--- src/rtl/vehicle_detector.sv ---
// vehicle_detector: loop-sensor front end for the intersection light controller.
// Synchronizes and debounces the raw loop input, latches a vehicle request until
// the controller shows GREEN, counts qualified arrivals and flags a stuck sensor.
// A stuck sensor fails safe by holding CarDetected asserted.
module vehicle_detector #(
   parameter int DEBOUNCE    = 4,     // consecutive synchronized cycles to accept a change (2..255)
   parameter int STUCK_LIMIT = 1024,  // occupancy cycles before the sensor is declared stuck
   parameter int CNT_W       = 8      // width of CarCount
) (
   input  logic             clk,
   input  logic             reset,        // asynchronous, active-low
   input  logic             LoopRaw,      // raw loop sensor, asynchronous to clk
   input  logic [1:0]       LightState,   // 0 RED, 1 GREEN, 2 YELLOW, 3 invalid
   input  logic             ClearFault,   // one-cycle request to clear Fault
   output logic             CarDetected,
   output logic [CNT_W-1:0] CarCount,
   output logic             Fault
);

   localparam int DEB_W   = $clog2(DEBOUNCE) + 1;
   localparam int DWELL_W = $clog2(STUCK_LIMIT + 1);

   localparam logic [DEB_W-1:0]   DEB_LAST  = DEB_W'(DEBOUNCE - 1);
   localparam logic [DWELL_W-1:0] DWELL_MAX = DWELL_W'(STUCK_LIMIT);
   localparam logic [1:0]         GREEN     = 2'd1;

   typedef enum logic [1:0] {
      IDLE    = 2'd0,
      ARRIVE  = 2'd1,
      PRESENT = 2'd2,
      DEPART  = 2'd3
   } state_t;

   logic               sync1;
   logic               loop_s;
   state_t             state;
   state_t             state_nx;
   logic [DEB_W-1:0]   deb;
   logic [DEB_W-1:0]   deb_nx;
   logic [DWELL_W-1:0] dwell;
   logic [DWELL_W-1:0] dwell_nx;
   logic               req;
   logic               req_nx;
   logic               fault_nx;
   logic               arrival;
   logic               occupied;
   logic               occupied_nx;

   // Two-flop synchronizer: the only logic that samples LoopRaw.
   // NOTE: flops use non-blocking assignments so every register sees pre-edge values.
   always_ff @(posedge clk or negedge reset) begin
      if (!reset) begin
         sync1  <= 1'b0;
         loop_s <= 1'b0;
      end else begin
         sync1  <= LoopRaw;
         loop_s <= sync1;
      end
   end

   // Debounce state machine: next state and debounce count.
   // NOTE: every output of this block gets a default first so no path infers a latch.
   always_comb begin
      state_nx = state;
      deb_nx   = deb;
      case (state)
         IDLE: begin
            if (loop_s) begin
               state_nx = ARRIVE;
               deb_nx   = DEB_W'(1);
            end
         end
         ARRIVE: begin
            if (!loop_s) begin
               // glitch rejected, not counted
               state_nx = IDLE;
               deb_nx   = '0;
            end else if (deb == DEB_LAST) begin
               state_nx = PRESENT;
               deb_nx   = '0;
            end else begin
               deb_nx = deb + 1'b1;
            end
         end
         PRESENT: begin
            if (!loop_s) begin
               state_nx = DEPART;
               deb_nx   = DEB_W'(1);
            end
         end
         DEPART: begin
            if (loop_s) begin
               // same vehicle bouncing: back to PRESENT without a recount
               state_nx = PRESENT;
               deb_nx   = '0;
            end else if (deb == DEB_LAST) begin
               state_nx = IDLE;
               deb_nx   = '0;
            end else begin
               deb_nx = deb + 1'b1;
            end
         end
         default: begin
            state_nx = IDLE;
            deb_nx   = '0;
         end
      endcase
   end

   // Arrival detection, request latch, dwell counter and fault flag next values.
   always_comb begin
      arrival     = (state == ARRIVE) && (state_nx == PRESENT);
      occupied    = (state == PRESENT) || (state == DEPART);
      occupied_nx = (state_nx == PRESENT) || (state_nx == DEPART);

      // set wins over a GREEN clear; invalid light (3) never clears
      if (arrival) begin
         req_nx = 1'b1;
      end else if (LightState == GREEN) begin
         req_nx = 1'b0;
      end else begin
         req_nx = req;
      end

      if (ClearFault || (state_nx == IDLE)) begin
         dwell_nx = '0;
      end else if (occupied && (dwell != DWELL_MAX)) begin
         dwell_nx = dwell + 1'b1;
      end else begin
         dwell_nx = dwell;
      end

      // a clear coinciding with the limit wins; dwell restarts from zero
      if (ClearFault) begin
         fault_nx = 1'b0;
      end else begin
         fault_nx = Fault || (dwell_nx == DWELL_MAX);
      end
   end

   // State register and registered outputs; CarDetected follows next-state values.
   always_ff @(posedge clk or negedge reset) begin
      if (!reset) begin
         state       <= IDLE;
         deb         <= '0;
         dwell       <= '0;
         req         <= 1'b0;
         Fault       <= 1'b0;
         CarDetected <= 1'b0;
         CarCount    <= '0;
      end else begin
         state       <= state_nx;
         deb         <= deb_nx;
         dwell       <= dwell_nx;
         req         <= req_nx;
         Fault       <= fault_nx;
         CarDetected <= fault_nx || req_nx || occupied_nx;
         if (arrival && (CarCount != '1)) begin
            CarCount <= CarCount + 1'b1;
         end
      end
   end

endmodule

--- config.mk ---
export PLATFORM = ihp-sg13g2
export DESIGN_NAME = vehicle_detector
export DESIGN_NICKNAME = d
export VERILOG_FILES = /design/src/rtl/vehicle_detector.sv
export SDC_FILE = /design/constraint.sdc
export NUM_CORES = 1
export LEC_CHECK = 0
export ABC_CLOCK_PERIOD_IN_PS = 2980
export BUFFER_PORTS_ARGS = -buffer_cell sg13g2_buf_4
export CORE_UTILIZATION = 35
export CTS_BUF_LIST = sg13g2_buf_4 sg13g2_buf_8
export CTS_CLUSTER_DIAMETER = 50
export DETAILED_ROUTE_END_ITERATION = 10
export PLACE_DENSITY = 0.59
export SETUP_SLACK_MARGIN = 0.2
export SYNTH_ARGS = -nofsm -noshare
export SYNTH_HDL_FRONTEND = slang
export SYNTH_SLANG_ARGS = --single-unit
export TNS_END_PERCENT = 50
--- constraint.sdc ---
create_clock -name clk -period 2.98 [get_ports clk]
set_input_delay 0.596 -clock clk [delete_from_list [all_inputs] [get_ports clk]]
set_output_delay 0.596 -clock clk [all_outputs]
set_load 0.02 [all_outputs]
==> results of run 1 <==
placed cells by master, fill, tap and decap left out:
cell type / count
a221oi_1: 1
and2_1: 5
dfrbpq_1: 29
nor3_2: 1
a21o_1: 1
nor3_1: 1
or3_2: 1
mux2_2: 1
and4_1: 1
a21oi_1: 4
a22oi_1: 1
buf_1: 5
nor2b_1: 6
xnor2_1: 11
or2_2: 1
xor2_1: 7
nand3_1: 9
nand2b_1: 5
nand2_1: 10
buf_4: 24
nor4_1: 1
or4_1: 1
inv_1: 7
nor2_1: 15
o21ai_1: 3
and3_1: 1
nand4_1: 5
registers in the layout (all words and copies together) (netlist names):
signal       flops
CarCount         8
CarDetected      1
Fault            1
deb              3
dwell           11
loop_s           1
req              1
state            2
sync1            1
cells by family after synthesis:
logic type,Yosys count,share of synthesized area
simple gates,63,0.2337
compound gates,10,0.04193
flops,29,0.5865
xor+xnor,18,0.1079
buf+inv,6,0.02172
mux,1,0.008240
cell usage after synthesis (3+ instances only):
cell type	instances	share of area
a21oi_1	4	0.015
and2_1	5	0.019
dfrbpq_1	29	0.59
inv_1	4	0.0090
nand2_1	10	0.030
nand2b_1	5	0.019
nand3_1	9	0.034
nand4_1	5	0.022
nor2_1	15	0.045
nor2b_1	6	0.022
o21ai_1	3	0.011
xnor2_1	11	0.066
xor2_1	7	0.042
metrics by stage:
| stage | utilization | hold slack [ns] | instances |
|---|---|---|---|
| floorplan | - | 0.1836 | 127 |
| global placement | 0.4037 | 0.1861 | 145 |
| detailed placement | 0.4037 | 0.1900 | 145 |
| CTS | 0.4261 | 0.2037 | 157 |
| global route | 0.4261 | 0.2161 | 157 |
| finish | 0.4261 | 0.1997 | 157 |
power groups by stage:
stage	combinational, mW	clock, mW	sequential [mW]
floorplan	0.0999	0	0.648
global placement	0.149	0	0.644
detailed placement	0.150	0	0.647
CTS	0.151	0.213	0.641
global route	0.165	0.232	0.649
finish	0.149	0.207	0.641
final timing paths:
check	from	to	slack (ns)	cells after the start
worst max register to register	state[1]$_DFF_PN0_	Fault$_DFF_PN0_	1.57	6
max in group asynchronous	reset	dwell[8]$_DFF_PN0_	2.09	2
worst min register to register	sync1$_DFF_PN0_	loop_s$_DFF_PN0_	0.20	0
worst min-delay path	sync1$_DFF_PN0_	loop_s$_DFF_PN0_	0.20	0
min in group asynchronous	reset	state[0]$_DFF_PN0_	0.59	1
worst max-delay path	state[1]$_DFF_PN0_	Fault$_DFF_PN0_	1.57	6
critical path, cell delays in order, from the launching register on:
cell and delay [ns]:
dfrbpq_1 0.22, buf_1 0.15, nand4_1 0.28, nor3_2 0.20, nand4_1 0.15, a221oi_1 0.17
or2_2 0.12
routing by layer:
| metal | global-route usage | wire, µm |
|---|---|---|
| Metal2 | 0.1122 | 2059 |
| Metal3 | 0.05531 | 1454 |
| Metal4 | 0 | 0 |
| Metal5 | 0 | 0 |
layout make-up:
cell class | count | area, µm²
flip-flops and latches | 29 | 1421
clock inverters | 3 | 16.33
clock buffers | 9 | 130.6
multi-input cells | 92 | 948.9
fillers | 399 | 3761
inverters | 4 | 21.77
repair buffers | 20 | 254.0
==> reports/qor.yml, run 1 <==
worst_setup_path:
  critical_path.endpoint_type: "register"
  crit_type: "register to register"
  cp_data_required_time_ns: 3.08
  worst_ep_arrival_time_ns: 1.51
  start_kind: "register"
  critPathMaxFanout: 6
status:
  status: "complete, no violations"
synthesis:
  synth_area_mm2: 0.002422
  ys_seq_area_frac: 0.5865
  synth_warnings: 1
  syn_area_per_cell_um2: 19.07
  ys_ff_latch: 29
  ys.flop_type: "dfrbpq_1"
  syn_inst: 127
  syn-num-nets: 133
  yosysUniqueCellTypes: 27
sta:
  skew_ns: 0.004978
  worst_slack_ns: 1.573
  min_period_over_period: 0.4723
  setup_viol: 0
  fmax_mhz: 710.5
  drv_fanout: 0
  finalCriticalPeriod_ns: 1.407
  grt_setup_unrepaired: "false"
  relSlewSlack: 0.8844
  hold_violations: 0
  slew_viol_final: 0
  worst_pin_slew_ns: 0.2899
  setup-tns-final_ns: 0
die:
  tap_cells: 0
  dieArea_mm2: 0.01397
  start_util: 0.3696
  die_w_um: 118.2
  core.rowCount: 21
  pin_count: 16
  die_y_um: 118.2
  core_mm2: 0.006554
run:
  cap_violations: 0
routing:
  via_count: 891
  drt-pass1-iter-count: 4
  vias_per_cell: 5.675
  drtIter0Drc: 25
  drc: 0
  wl_um: 3513
  drt-wirelength-per-cell_um: 22.38
  antenna_left: 0
placed_design:
  io_buffer_count: 15
  dp_slack_ns: 1.596
  place_area_mm2: 0.002645
  gp_congestion: 0.5073
  dp_hpwl_um: 2633
cts:
  cts-root-buf: "buf_4"
  cts-buffers-inserted: 9
  path_clk_slew_ns: 0.04
  clk_latency_ns: 0.22
  cts_setup_buffers: 0
  cts_hold_buf: 0
  ctsLongestPathBuffers: 2
  htreeDepth: 3
  cts.sinks: 29
  cts_tree: "built"
  cts_resized: 0
finish:
  fin_nets: 162
  n_antenna_cell: 0
  drive_gt1_frac: 0.1783
  area_growth_pct: 15.28
  design_area_mm2: 0.002792
power_and_ir_drop:
  seqPwrFrac: 0.643
  p_sw_frac: 0.2035
  power.density_mw_per_mm2: 356.7
  switchingPower_mw: 0.2027
  finalPower_mw: 0.9960
  p_leak_nw: 248.0
  vdd_drop_max_uv: 2519
  comb_power_share: 0.149
  clock_power_share: 0.207
  internal_power_mw: 0.7930
global_route:
  grt_pass1_wl_um: 5904
  grt.total_usage: 0.04005
  grt.overflow.total: 0
  grt_pass1_vias: 937
  antenna_found_initial: 0
  grt_max_degree: 9
worst_hold_path:
  hp-class: "register to register"
No activity file was read; power rests on OpenSTA's default activity.
==> run 2: changes to the inputs <==
--- a/config.mk
+++ b/config.mk
@@ -5,7 +5,8 @@
 export SDC_FILE = /design/constraint.sdc
 export NUM_CORES = 1
 export LEC_CHECK = 0
-export ABC_CLOCK_PERIOD_IN_PS = 2980
+export ABC_AREA = 1
+export ABC_CLOCK_PERIOD_IN_PS = 1500
 export BUFFER_PORTS_ARGS = -buffer_cell sg13g2_buf_4
 export CORE_UTILIZATION = 35
 export CTS_BUF_LIST = sg13g2_buf_4 sg13g2_buf_8
==> constraint.sdc (replaced) <==
create_clock -name clk -period 1.5 [get_ports clk]
set_input_delay 0.3 -clock clk [delete_from_list [all_inputs] [get_ports clk]]
set_output_delay 0.3 -clock clk [all_outputs]
set_load 0.02 [all_outputs]
==> run 2 against run 1 <==
Compared with the run above:
- setup slack got worse by 1.4 ns
- synthesized cell count increased by 27%
- critical path depth increased by 5
- fmax increased by 9.0%
- utilization increased by 2.9 points
- via count increased by 18%
- clock power increased by 96%
- first-iteration DRC count increased by 52%
- largest power group unchanged
==> reports/qor.yml, run 2 <==
status:
  status: "complete, no violations"
worst_setup_path:
  cp_data_required_time_ns: 1.60  # -1.48 ns
  path_common_cell: "nand2_2"
  cp_slowest_cell: "dfrbpq_2"
  crit_type: "register to register"
  cpLargestDelayFamily: "simple AND/OR/NAND/NOR gates"
  start_kind: "register"
  crit_buf_inv: 0  # -1
  cp_cell_sequence: "nand2_2, nor3_2, nand4_1, nor3_2, nand2_2, xnor2_1, nor2_1, nand3_1, nand2_1, nand2_2, nand2_1"
  max_stage_delay_ns: 0.19  # -0.09 ns
  critPathMaxFanout: 4  # -2
  critical_path.endpoint_type: "register"
  worst_ep_arrival_time_ns: 1.39  # -0.12 ns
synthesis:
  yosysUniqueCellTypes: 20  # -26%
  yosysTopAreaCell: "dfrbpq_1"
  syn-num-nets: 167  # +26%
  synth_warnings: 1  # unchanged
  ys_ff_latch: 29  # unchanged
  ys.flop_type: "dfrbpq_1"
  syn_inst: 161  # +27%
  synth_most_common_cell: "inv_1"
  synth_top_area_frac: 0.5728  # -0.01373
  ys_top_cells_by_area: "dfrbpq_1, nand2_1, inv_1"
  synth_area_mm2: 0.002480  # +2.4%
  syn_area_per_cell_um2: 15.41  # -19%
  ys_seq_area_frac: 0.5728  # -0.01373
  synth.top_cells.by_count: "inv_1, nand2_1, dfrbpq_1"
run:
  cap_violations: 0  # unchanged
sta:
  grt_setup_unrepaired: "true"
  relSlewSlack: 0.9122  # +0.02783
  hold_violations: 0  # unchanged
  skew_ns: 0.004154  # -0.0008243 ns
  drv_fanout: 0  # unchanged
  finalCriticalPeriod_ns: 1.291  # -0.1167 ns
  holdWs_ns: 0.1743  # -0.02542 ns
  setup_viol: 0  # unchanged
  setup-tns-final_ns: 0  # unchanged
  worst_pin_slew_ns: 0.2201  # -0.06978 ns
  slew_viol_final: 0  # unchanged
  fmax_mhz: 774.7  # +9.0%
  min_period_over_period: 0.8605  # +0.3882
cts:
  path_clk_slew_ns: 0.04  # about the same
  cts-buffers-inserted: 9  # unchanged
  htreeDepth: 3  # unchanged
  ctsLongestPathBuffers: 2  # unchanged
  cts_tree: "built"
  cts-root-buf: "buf_4"
  cts_hold_buf: 0  # unchanged
  cts.sinks: 29  # unchanged
  clk_latency_ns: 0.21  # about the same
routing:
  wl_um: 3803  # +8.3%
  via_count: 1052  # +18%
  drtIter0Drc: 38  # +52%
  vias_per_cell: 5.132  # -9.6%
  drc: 0  # unchanged
  drt-wirelength-per-cell_um: 18.55  # -17%
  antenna_left: 0  # unchanged
  drt-pass1-iter-count: 4  # unchanged
global_route:
  grt.overflow.total: 0  # unchanged
  grt.total_usage: 0.04167  # +0.001626
  antenna_found_initial: 0  # unchanged
  grt_pass1_vias: 1126  # +20%
  grt_pass1_wl_um: 6494  # +10%
  grt_max_degree: 9  # unchanged
power_and_ir_drop:
  vdd_drop_max_uv: 8977  # +260%
  power.density_mw_per_mm2: 632.5  # +77%
  p_leak_nw: 237.1  # -4.4%
  finalPower_mw: 1.907  # +91%
placed_design:
  io_buffer_count: 15  # unchanged
  gp_congestion: 0.4873  # -3.9%
  dp_hpwl_um: 2973  # +13%
  place_area_mm2: 0.002749  # +3.9%
finish:
  fin_nets: 210  # +30%
  design_area_mm2: 0.003016  # +8.0%
  regMostFlops: "dwell"
  layout_commonest_cell: "inv_1"
  drive_gt1_frac: 0.2244  # +0.04605
  final_cell_mix: "inv_1, nand2_1, dfrbpq_1, buf_4, nor2_1"
  final_core_util: 0.4548  # +0.02876
  n_antenna_cell: 0  # unchanged
  area_growth_pct: 21.58
  top_regs: "dwell: 11 flops, CarCount: 8 flops, deb: 3 flops"
  largest_register_ffs: 11  # unchanged
die:
  pin_count: 16  # unchanged
  die_w_um: 119.2  # +0.84%
  tap_cells: 0  # unchanged
  start_util: 0.3741  # +0.004509
  dieArea_mm2: 0.01420  # +1.7%
  core.rowCount: 21  # unchanged
  core_mm2: 0.006630  # +1.2%
  die_y_um: 119.2  # +0.84%
worst_hold_path:
  hp-class: "primary input to register"
run 2: cell count changes in the layout (fill, tap and decap cells not counted), sizes merged, moves of 3 or more:
cell / before / now
and2: 5 / 2
buf: 29 / 41
inv: 7 / 35
nand2: 10 / 33
nand3: 9 / 6
nand4: 5 / 2
nor2: 15 / 23
nor3: 2 / 6
xnor2: 11 / 4
xor2: 7 / 3
run 2: worst paths after layout:
path | slack, ns | to | depth (start not counted) | start
worst max-delay path | 0.21 | CarDetected$_DFF_PN0_ | 11 | dwell[0]$_DFF_PN0_
worst min-delay path | 0.17 | sync1$_DFF_PN0_ | 1 | LoopRaw
worst max register to register | 0.21 | CarDetected$_DFF_PN0_ | 11 | dwell[0]$_DFF_PN0_
worst min register to register | 0.19 | loop_s$_DFF_PN0_ | 0 | sync1$_DFF_PN0_
max in group asynchronous | 0.92 | CarCount[2]$_DFFE_PN0P_ | 2 | reset
min in group asynchronous | 0.30 | sync1$_DFF_PN0_ | 1 | reset
run 2: logic make-up (layout without fill, tap and decap cells):
family / after synthesis / count (layout) / synth area share
AND/OR/NAND/NOR: 83 / 83 / 0.2787
XOR/XNOR: 7 / 7 / 0.04097
flip-flops: 29 / 29 / 0.5728
buffers and inverters: 32 / 76 / 0.07023
AO/OA/AOI/OAI: 10 / 10 / 0.03729
run 2: power by group:
group,total [mW],switching [mW],internal (mW)
logic,0.273,0.156,0.118
registers,1.23,0.0389,1.19
clock network,0.406,0.181,0.225
run 2: area by class of cell:
cell class	count	area, µm²
inverter	32	176.0
clock inverter	3	16.33
multi-input combinational	100	918.1
timing repair buffer	32	344.7
sequential	29	1430
clock buffer	9	130.6
fill	422	3614
run 2: timing repair:
item                                    CTS  global route
setup buffers                             6             4
pin swaps                                 5             7
endpoints found under the hold margin     0             0
gates resized for setup                   1            14
endpoints found under the setup margin    4             9
run 2: worst reg2reg max path, stage delays in order (launching register included):
cell and delay, ns:
dfrbpq_2 0.19, nand2_2 0.06, nor3_2 0.11, nand4_1 0.16
nor3_2 0.16, nand2_2 0.09, xnor2_1 0.11, nor2_1 0.07
nand3_1 0.09, nand2_1 0.05, nand2_2 0.05, nand2_1 0.03
run 2: metrics by stage:
stage                     cells  setup slack (ns)
after floorplan             161            0.2070
after global placement      183            0.1852
after detailed placement    183            0.1300
after CTS                   201            0.1679
after global routing        205           0.08891
final                       205            0.2092
run 2: per-layer routing:
layer / part of all wire / wire length (µm) / vias up / global-route usage
Metal1: - / - / 607 / -
Metal4: 0.0071 / 27 / 0 / 0
Metal3: 0.43 / 1648 / 6 / 0.06811
Metal5: 0 / 0 / - / 0
Metal2: 0.56 / 2126 / 439 / 0.1026
==> run 3: changes to the inputs <==
--- a/config.mk
+++ b/config.mk
@@ -6,15 +6,16 @@
 export NUM_CORES = 1
 export LEC_CHECK = 0
 export ABC_AREA = 1
-export ABC_CLOCK_PERIOD_IN_PS = 1500
+export ABC_CLOCK_PERIOD_IN_PS = 1180
 export BUFFER_PORTS_ARGS = -buffer_cell sg13g2_buf_4
 export CORE_UTILIZATION = 35
 export CTS_BUF_LIST = sg13g2_buf_4 sg13g2_buf_8
 export CTS_CLUSTER_DIAMETER = 50
 export DETAILED_ROUTE_END_ITERATION = 10
-export PLACE_DENSITY = 0.59
+export MAX_ROUTING_LAYER = Metal4
+export PLACE_DENSITY = 0.61
 export SETUP_SLACK_MARGIN = 0.2
 export SYNTH_ARGS = -nofsm -noshare
 export SYNTH_HDL_FRONTEND = slang
 export SYNTH_SLANG_ARGS = --single-unit
-export TNS_END_PERCENT = 50
+export TNS_END_PERCENT = 5
==> constraint.sdc (replaced) <==
create_clock -name clk -period 1.18 [get_ports clk]
set_input_delay 0.236 -clock clk [delete_from_list [all_inputs] [get_ports clk]]
set_output_delay 0.236 -clock clk [all_outputs]
set_load 0.02 [all_outputs]
==> run 3 against run 2 <==
Compared with the run above:
- the flow now finishes with violations (setup timing)
- sequential power increased by 25%
- cell area increased by 7.0%
- via count increased by 9.1%
- non-clock buffer count is 23 higher
- die area did not move
- clock skew shrank 0.00085 ns
- setup slack worse by 0.35 ns
- sequential cell count stayed put
- wire length increased by 9.8%
- utilization is 3.2 points higher
- largest cell class unchanged
==> reports/qor.yml, run 3 (synthesis gave the netlist of run 2 again) <==
sta:
  setup_viol: 2  # +2
  relSlewSlack: 0.9194  # +0.007205
  holdWs_ns: 0.1082  # -0.06610 ns
  worst_pin_slew_ns: 0.2021  # -0.01807 ns
  finalCriticalPeriod_ns: 1.324  # +0.03331 ns
  hold_violations: 0  # unchanged
  fmax_mhz: 755.2  # -2.5%
  worst_slack_ns: -0.1441  # -0.3533 ns
  slew_viol_final: 0  # unchanged
  skew_ns: 0.003302  # -0.0008520 ns
  min_period_over_period: 1.122  # +0.2616
  setup-tns-final_ns: -0.2823  # -0.2823 ns
  grt_setup_unrepaired: "true"
  drv_fanout: 0  # unchanged
die:
  dieArea_mm2: 0.01420  # unchanged
  tap_cells: 0  # unchanged
  core_mm2: 0.006630  # unchanged
  die_y_um: 119.2  # unchanged
  pin_count: 16  # unchanged
  core.rowCount: 21  # unchanged
  start_util: 0.3741  # unchanged
  die_w_um: 119.2  # unchanged
status:
  failed_checks: "setup timing"
  status: "finished, violations left"
finish:
  regMostFlops: "dwell"
  fillers: 407  # -3.6%
  fin_nets: 233  # +11%
  top_regs: "dwell: 11 flops, CarCount: 8 flops, deb: 3 flops"
  largest_register_ffs: 11  # unchanged
  n_antenna_cell: 0  # unchanged
  drive_gt1_frac: 0.2368  # +0.01245
  layout_commonest_cell: "buf_1"
  final_cell_mix: "buf_1, inv_1, nand2_1"
  layoutNonFillerInstCount: 228  # +11%
  area_growth_pct: 30.14
  design_area_mm2: 0.003228  # +7.0%
power_and_ir_drop:
  power.density_mw_per_mm2: 775.5  # +23%
  clock_power_share: 0.209  # -0.004
  switchingPower_mw: 0.5073  # +35%
  p_leak_nw: 227.4  # -4.1%
  internal_power_mw: 1.996  # +30%
  vdd_drop_max_uv: 6602  # -26%
  comb_power_share: 0.174  # +0.031
  p_sw_frac: 0.2027  # +0.005700
  seqPwrFrac: 0.617  # -0.027
cts:
  ctsLongestPathBuffers: 2  # unchanged
  cts.sinks: 29  # unchanged
  clk_latency_ns: 0.22  # about the same
  cts-buffers-inserted: 9  # unchanged
  htreeDepth: 3  # unchanged
  cts_tree: "built"
  cts_hold_buf: 0  # unchanged
  cts-root-buf: "buf_4"
  path_clk_slew_ns: 0.04  # about the same
routing:
  via_count: 1148  # +9.1%
  drt-pass1-iter-count: 4  # unchanged
  antenna_left: 0  # unchanged
  drt-wirelength-per-cell_um: 18.32  # -1.3%
  wl_um: 4176  # +9.8%
  drc: 0  # unchanged
  vias_per_cell: 5.035  # -1.9%
  drtIter0Drc: 22  # -42%
global_route:
  antenna_found_initial: 0  # unchanged
  grt.total_usage: 0.06360  # +0.02193
  grt_pass1_wl_um: 7027  # +8.2%
  grt_pass1_vias: 1256  # +12%
  grt_max_degree: 9  # unchanged
  grt.overflow.total: 0  # unchanged
placed_design:
  gp_congestion: 0.6153  # +26%
  place_area_mm2: 0.002983  # +8.5%
  dp_hpwl_um: 3291  # +11%
  dp.cells: 215  # +17%
  io_buffer_count: 15  # unchanged
  dp_slack_ns: -0.1528  # -0.2829 ns
worst_setup_path:
  critical_path.endpoint_type: "register"
  reg2reg_depth: 12  # +1
  start_kind: "register"
  rr_startpoint: "dwell[0]$_DFF_PN0_"
  r2r_slack_ns: -0.14  # -0.35 ns
  critPathMaxFanout: 5  # +1
  worst_ep_arrival_time_ns: 1.42  # +0.03 ns
  r2r-end: "CarDetected$_DFF_PN0_"
  cp_data_required_time_ns: 1.28  # -0.32 ns
  crit_type: "register to register"
worst_hold_path:
  min_from: "LoopRaw"
  hp-class: "primary input to register"
  hold_depth: 1  # unchanged
  hold-path-endpoint: "sync1$_DFF_PN0_"
run:
  cap_violations: 0  # unchanged
## run 3: area by class of cell
type / count / area, µm² / area share
clock buffers: 9 / 130.6 / 0.04047
clock inverters: 3 / 16.33 / 0.005059
flip-flops and latches: 29 / 1426 / 0.4418
multi-input cells: 100 / 943.5 / 0.2923
repair buffers: 55 / 529.8 / 0.1641
inverters: 32 / 181.4 / 0.05621
## run 3: how the worst max path moves through the flow
stage / start / endpoint / slack (ns) / depth (start not counted)
after detailed placement: dwell[0]$_DFF_PN0_ / CarDetected$_DFF_PN0_ / -0.15 / 11
after floorplan: state[1]$_DFF_PN0_ / CarDetected$_DFF_PN0_ / -0.11 / 11
after CTS: dwell[0]$_DFF_PN0_ / CarDetected$_DFF_PN0_ / -0.15 / 11
final: dwell[0]$_DFF_PN0_ / CarDetected$_DFF_PN0_ / -0.14 / 12
after global placement: state[1]$_DFF_PN0_ / Fault$_DFF_PN0_ / -0.11 / 11
after global routing: dwell[0]$_DFF_PN0_ / Fault$_DFF_PN0_ / -0.27 / 12
## run 3: power by group through the flow
stage	logic, mW	clock network [mW]	registers [mW]
global route	0.485	0.583	1.55
global placement	0.404	0	1.55
floorplan	0.180	0	1.59
finish	0.436	0.524	1.54
detailed placement	0.414	0	1.56
CTS	0.431	0.540	1.55
## run 3: timing repair
item	in CTS	in global routing
resized for setup	16	6
endpoints found under the setup margin	15	20
setup buffers	0	1
pin swaps	2	1
## run 3: metrics by stage
stage	power (mW)	util
2_1_floorplan	1.769	-
3_3_place_gp	1.956	0.4499
3_5_place_dp	1.970	0.4499
4_1_cts	2.517	0.4787
5_1_grt	2.621	0.4869
6_report	2.503	0.4869
## run 3: layer usage
layer	wire, µm	GRT usage	vias up
Metal1	-	-	649
Metal2	2281	0.1139	480
Metal3	1795	0.07217	19
Metal4	99	0.002005	0
Metal5	0	-	-
## run 3: worst max-delay path: stages (launching register included)
cell	delay, ns
dfrbpq_2	0.19
nand2_2	0.06
nor3_2	0.08
nand4_1	0.17
nor3_2	0.15
buf_8	0.11
nand2_2	0.05
xnor2_1	0.11
nor2_1	0.07
nand3_1	0.09
nand2_1	0.05
nand2_2	0.05
nand2_1	0.03
